==> src/rtl/hazard_pkg.sv <==
// Shared types and constants for the pipeline hazard sequencer.
package hazard_pkg;
  localparam int REG_W    = 5;
  localparam int REG_ZERO = 0;

  typedef enum logic [1:0] {
    RUN,
    MEM_WAIT,
    MD_WAIT
  } state_t;
endpackage

==> src/rtl/load_use_detect.sv <==
// Load-use hazard comparator: flags an ID source that needs the load result now in EX.
// Purely combinational, zero latency; r0 never creates a dependency.
module load_use_detect #(
  parameter int REG_W = hazard_pkg::REG_W
) (
  input  logic             idex_memread,
  input  logic [REG_W-1:0] idex_rd,
  input  logic [REG_W-1:0] ifid_rn,
  input  logic [REG_W-1:0] ifid_rm,
  output logic             hit
);
  import hazard_pkg::*;

  assign hit = idex_memread && (idex_rd != REG_W'(REG_ZERO))
               && ((idex_rd == ifid_rn) || (idex_rd == ifid_rm));
endmodule

==> src/rtl/hazard_sequencer.sv <==
// Hazard arbiter for the 5-stage core: memory wait > mul/div > branch flush > load-use.
// Outputs are combinational from registered state and current inputs (same-cycle effect).
module hazard_sequencer #(
  parameter int MULDIV_LAT = 4,
  parameter int CNT_W      = 16,
  parameter int REG_W      = hazard_pkg::REG_W
) (
  input  logic             clk,
  input  logic             reset_n,
  input  logic             idex_memread,
  input  logic [REG_W-1:0] idex_rd,
  input  logic [REG_W-1:0] ifid_rn,
  input  logic [REG_W-1:0] ifid_rm,
  input  logic             ex_branch_taken,
  input  logic             idex_muldiv,
  input  logic             exmem_memreq,
  input  logic             dmem_ready,
  output logic             pc_we,
  output logic             ifid_we,
  output logic             idex_we,
  output logic             exmem_we,
  output logic             ifid_flush,
  output logic             idex_flush,
  output logic             exmem_bubble,
  output logic             memwb_bubble,
  output logic             muldiv_busy,
  output logic [CNT_W-1:0] stall_count
);
  import hazard_pkg::*;

  state_t     state, nextState;
  logic [3:0] mdCnt, nextMdCnt;
  logic       mdAck, nextMdAck;
  logic       loadUse, memStall, mdStart;

  load_use_detect #(.REG_W(REG_W)) uLoadUse (
    .idex_memread (idex_memread),
    .idex_rd      (idex_rd),
    .ifid_rn      (ifid_rn),
    .ifid_rm      (ifid_rm),
    .hit          (loadUse)
  );

  assign memStall = exmem_memreq && !dmem_ready;
  assign mdStart  = idex_muldiv && !mdAck && (MULDIV_LAT > 1);

  always_comb begin
    pc_we        = 1'b1;
    ifid_we      = 1'b1;
    idex_we      = 1'b1;
    exmem_we     = 1'b1;
    ifid_flush   = 1'b0;
    idex_flush   = 1'b0;
    exmem_bubble = 1'b0;
    memwb_bubble = 1'b0;
    muldiv_busy  = 1'b0;
    nextState    = state;
    nextMdCnt    = mdCnt;
    nextMdAck    = mdAck;

    case (state)
      MD_WAIT: begin
        muldiv_busy = 1'b1;
        if (memStall) begin
          // Memory freeze outranks the mul/div countdown, which holds its place.
          {pc_we, ifid_we, idex_we, exmem_we} = 4'b0000;
          memwb_bubble = 1'b1;
        end else begin
          {pc_we, ifid_we, idex_we} = 3'b000;
          exmem_bubble = 1'b1;
          if (mdCnt == 4'd0) begin
            nextMdAck = 1'b1;
            nextState = RUN;
          end else begin
            nextMdCnt = mdCnt - 4'd1;
          end
        end
      end
      default: begin
        if ((state == MEM_WAIT) ? !dmem_ready : memStall) begin
          {pc_we, ifid_we, idex_we, exmem_we} = 4'b0000;
          memwb_bubble = 1'b1;
          nextState    = MEM_WAIT;
          if (state == RUN) nextMdAck = 1'b0;
        end else begin
          nextState = RUN;
          if (mdStart) begin
            {pc_we, ifid_we, idex_we} = 3'b000;
            exmem_bubble = 1'b1;
            muldiv_busy  = 1'b1;
            if (MULDIV_LAT >= 3) begin
              nextMdCnt = 4'(MULDIV_LAT - 3);
              nextState = MD_WAIT;
            end else begin
              nextMdAck = 1'b1;
            end
          end else begin
            // Ack only needs to cover the cycle in which the finished op leaves EX.
            nextMdAck = 1'b0;
            if (ex_branch_taken) begin
              ifid_flush = 1'b1;
              idex_flush = 1'b1;
            end else if (loadUse) begin
              pc_we      = 1'b0;
              ifid_we    = 1'b0;
              idex_flush = 1'b1;
            end
          end
        end
      end
    endcase

    if (!reset_n) begin
      {pc_we, ifid_we, idex_we, exmem_we} = 4'b0000;
      ifid_flush   = 1'b1;
      idex_flush   = 1'b1;
      exmem_bubble = 1'b0;
      memwb_bubble = 1'b0;
      muldiv_busy  = 1'b0;
    end
  end

  always_ff @(posedge clk or negedge reset_n) begin
    if (!reset_n) begin
      state       <= RUN;
      mdCnt       <= '0;
      mdAck       <= 1'b0;
      stall_count <= '0;
    end else begin
      state <= nextState;
      mdCnt <= nextMdCnt;
      mdAck <= nextMdAck;
      if (!pc_we && (stall_count != {CNT_W{1'b1}})) stall_count <= stall_count + CNT_W'(1);
    end
  end
endmodule
==> config.mk <==
export PLATFORM = ihp-sg13g2
export DESIGN_NAME = hazard_sequencer
export DESIGN_NICKNAME = d
export VERILOG_FILES = /design/src/rtl/hazard_pkg.sv /design/src/rtl/load_use_detect.sv /design/src/rtl/hazard_sequencer.sv
export SDC_FILE = /design/constraint.sdc
export NUM_CORES = 1
export LEC_CHECK = 0
export ABC_CLOCK_PERIOD_IN_PS = 1300
export BUFFER_PORTS_ARGS = -buffer_cell sg13g2_buf_4
export CELL_PAD_IN_SITES_DETAIL_PLACEMENT = 1
export CELL_PAD_IN_SITES_GLOBAL_PLACEMENT = 1
export CORE_AREA = 18 18 121 99
export DETAILED_ROUTE_END_ITERATION = 10
export DIE_AREA = 0 0 139 117
export PLACE_DENSITY = 0.76
export SKIP_LAST_GASP = 1
export SLEW_MARGIN = 0
export SYNTH_ARGS = -nofsm -noshare
export SYNTH_HDL_FRONTEND = slang
export SYNTH_SLANG_ARGS = --single-unit
==> constraint.sdc <==
create_clock -name clk -period 1.3 [get_ports clk]
set_input_delay 0.13 -clock clk [delete_from_list [all_inputs] [get_ports clk]]
set_output_delay 0.13 -clock clk [all_outputs]
set_load 0.01 [all_outputs]
==> impl_results.md <==
* Finished Layout Cells at about 220
* Initial antenna violation count at 0
* First-pass GRT wire length at about 8300 um
* Die area at about 16000 um^2
* Pwr dens at roughly 740 nW/um^2
* Crit. End Element: flip-flop
* Final wirelength at ~5400 um
* Share of layout cells above drive strength 1 at 0.313
* DRC Markers at 0
* Gate Count Post-Synth at about 150
* Hold Crit Class: input port to flip-flop
* Core Area at 8150 um^2
* Pin count of the biggest net entering global routing at 9
* Syn nets at around 170
* Max H-tree Level at 2
* Ys flop type: dfrbpq_1
* Status: finished clean
* Sequential area share after synthesis at 0.469
* Clock sink count at 23
* Crit path time final at 1.26 ns
* Syn Std Cell Area at 2400 um^2
* Synth top area share at 0.469
* CP Data Arrival Time at 1.34 ns
* Multi-input logic area at about 1200 um^2
* Nets@finish at 238
* Longest Clk Path Bufs at 2
* Sw frac at 0.257
* WL/cell at 24.7 um
* Iteration-0 DRC count of the detailed router at about 50
* Effective utilization at floorplan at 0.295
* F_max at 796 MHz
* Avg Vias per Cell at around 5.6
* Number of max-cap violations at 0
* I/O pins at 47
* Count of different cell masters after synthesis at 29
* Via count at between 1000 and 1500
* Crit share post-route at 0.967
* Drt pass-1 iters at 4
* Hold_buf cts at 0
* Lkg Pwr at slightly above 300 nW
* Clock Tree Root: buf_4
* Die width at approximately 140 um
* Crit path max fanout at 8
* Final Hold Viols at 0
* Fillers at 582
* CTS clk-pin slew, worst paths at ~0.050 ns
* Clock Latency Late Sink at around 0.19 ns
* Switching power total at approximately 0.64 mW
* Die Span Y at around 120 um
* Peak supply drop at roughly 0.011 V
* Global route overflow at 0
* Dominant cell type by area after synthesis: dfrbpq_1
* Post-route ant nets at 0
* Most numerous cell in the Yosys netlist: dfrbpq_1
* Clk_skew at between 0.006 and 0.007 ns
* Reg area at around 1100 um^2
* Combinational power share at 0.340
* Internal power at ~1.8 mW
* Clock Power Share at 0.128
* Slew at the pin with the worst max-slew slack at around 0.23 ns
* Worst setup path category: flip-flop to flip-flop
* Area contributors post-synth: dfrbpq_1 (47%), xnor2_1 (7.9%), o21ai_1 (6.0%)
* All-layer global routing usage at 0.0458
* Gpl congestion at ~0.56
* Final setup fails at 0
* IO buf count at 46
* Synth Register Bits at 23
* Cts bufs inserted at 5
* DP HPWL at ~4400 um
* N_diodes at 0
* Critical path launch point type: flip-flop
* Top post-synthesis cells by count: dfrbpq_1 (23), o21ai_1 (16), xnor2_1 (13)
* Area grow syn2layout at 38.7%
* CP Data Required Time at between 1 and 1.5 ns
* Avg Inst Size Synth at approximately 16 um^2
* Synth warn at 1
* Slew headroom at 0.907
* Placed Cells at 204
* Slew Viols, Final at 0
* Pins over their fanout limit at 0
* Vias in the first global route at roughly 1300
* CTS tree: built
* Fin Hold WS at between 0.07 and 0.08 ns
* Register share of total power at 0.531
* Num rows at 21
* N_taps at 0
final timing paths:
check                                     from             end  slack, ns  cells after the start
worst min-delay path                dmem_ready        state[0]       0.08                      2
worst max-delay path            stall_count[3]  stall_count[0]       0.04                      7
worst min register to register        mdCnt[3]        mdCnt[3]       0.29                      1
max in group asynchronous              reset_n  stall_count[0]       0.86                      2
worst max register to register  stall_count[3]  stall_count[0]       0.04                      7
min in group asynchronous              reset_n        mdCnt[0]       0.13                      1
flip-flops by register name, indices dropped and copies added (netlist names):
signal	flops
mdCnt	4
mdAck	1
stall_count	16
state	2
layout by cell type (no fill, tap or decap), types with 2 or more instances in the layout:
master | netlist | routed
nor2b_1 | 6 | 6
a21o_1 | 3 | 3
or3_1 | 2 | 2
nand4_1 | 8 | 8
dfrbpq_1 | 23 | 17
a21oi_1 | 3 | 2
dfrbpq_2 | 0 | 6
inv_1 | 10 | 11
nand2_1 | 3 | 3
xor2_1 | 10 | 10
xnor2_1 | 13 | 13
nand2b_1 | 7 | 7
and2_1 | 9 | 9
buf_2 | 1 | 6
buf_1 | 2 | 16
or2_1 | 2 | 2
and4_1 | 2 | 2
buf_4 | 1 | 51
a22oi_1 | 2 | 2
nor3_1 | 4 | 4
nand3_1 | 8 | 8
o21ai_1 | 16 | 16
nor2_1 | 4 | 4
kinds of logic after synthesis:
kind of cell	count (synthesis)	share of synthesized area
AO/OA/AOI/OAI	25	0.103
XOR/XNOR	23	0.139
buffers and inverters	14	0.0385
flip-flops	23	0.469
multiplexers	1	0.00755
AND/OR/NAND/NOR	60	0.243
stage by stage:
step	setup TNS (ns)	total power, mW	cell area (um^2)	setup WS [ns]	utilization
global route	-0.0126	2.63	3330	-0.00692	0.409
global placement	0	2.13	3180	0.0436	0.391
finish	0	2.48	3330	0.0430	0.409
detailed placement	0	2.16	3180	0.0253	0.391
CTS	0	2.49	3300	0.0157	0.405
floorplan	0	1.75	2420	0.00862	-
power by group through the flow:
| stage | clock [mW] | sequential [mW] | combinational (mW) |
|---|---|---|---|
| after floorplan | 0 | 1.35 | 0.401 |
| after global placement | 0 | 1.33 | 0.804 |
| after detailed placement | 0 | 1.34 | 0.823 |
| after CTS | 0.327 | 1.33 | 0.837 |
| after global routing | 0.357 | 1.33 | 0.937 |
| final | 0.318 | 1.32 | 0.842 |
routing by layer:
metal | up-vias | wire length (um) | GRT usage
Metal4 | 0 | 10 | 0
Metal3 | 2 | 2700 | 0.0820
Metal5 | - | 0 | 0
Metal2 | 545 | 2660 | 0.103
Metal1 | 664 | - | -
critical path, stage by stage (launching register included):
cell and delay, ns:
dfrbpq_2 0.20, and4_1 0.18, and2_2 0.12, and4_2 0.19
nand4_1 0.12, buf_2 0.15, a21o_1 0.13, and2_1 0.07
final cells by class:
type / count / share of cell area
timing repair buffer: 67 / 0.254
sequential: 23 / 0.342
clock buffer: 7 / 0.0261
clock inverter: 1 / 0.00163
inverter: 10 / 0.0163
multi-input combinational: 109 / 0.360
what timing repair did:
action / CTS / global route
setup buffers: 2 / 4
setup endpoints to repair: 3 / 19
pin swaps: 1 / 3
gates resized for setup: 3 / 4
endpoints found under the hold margin: 0 / 0
Note: power is estimated with default switching activity, not from simulation.
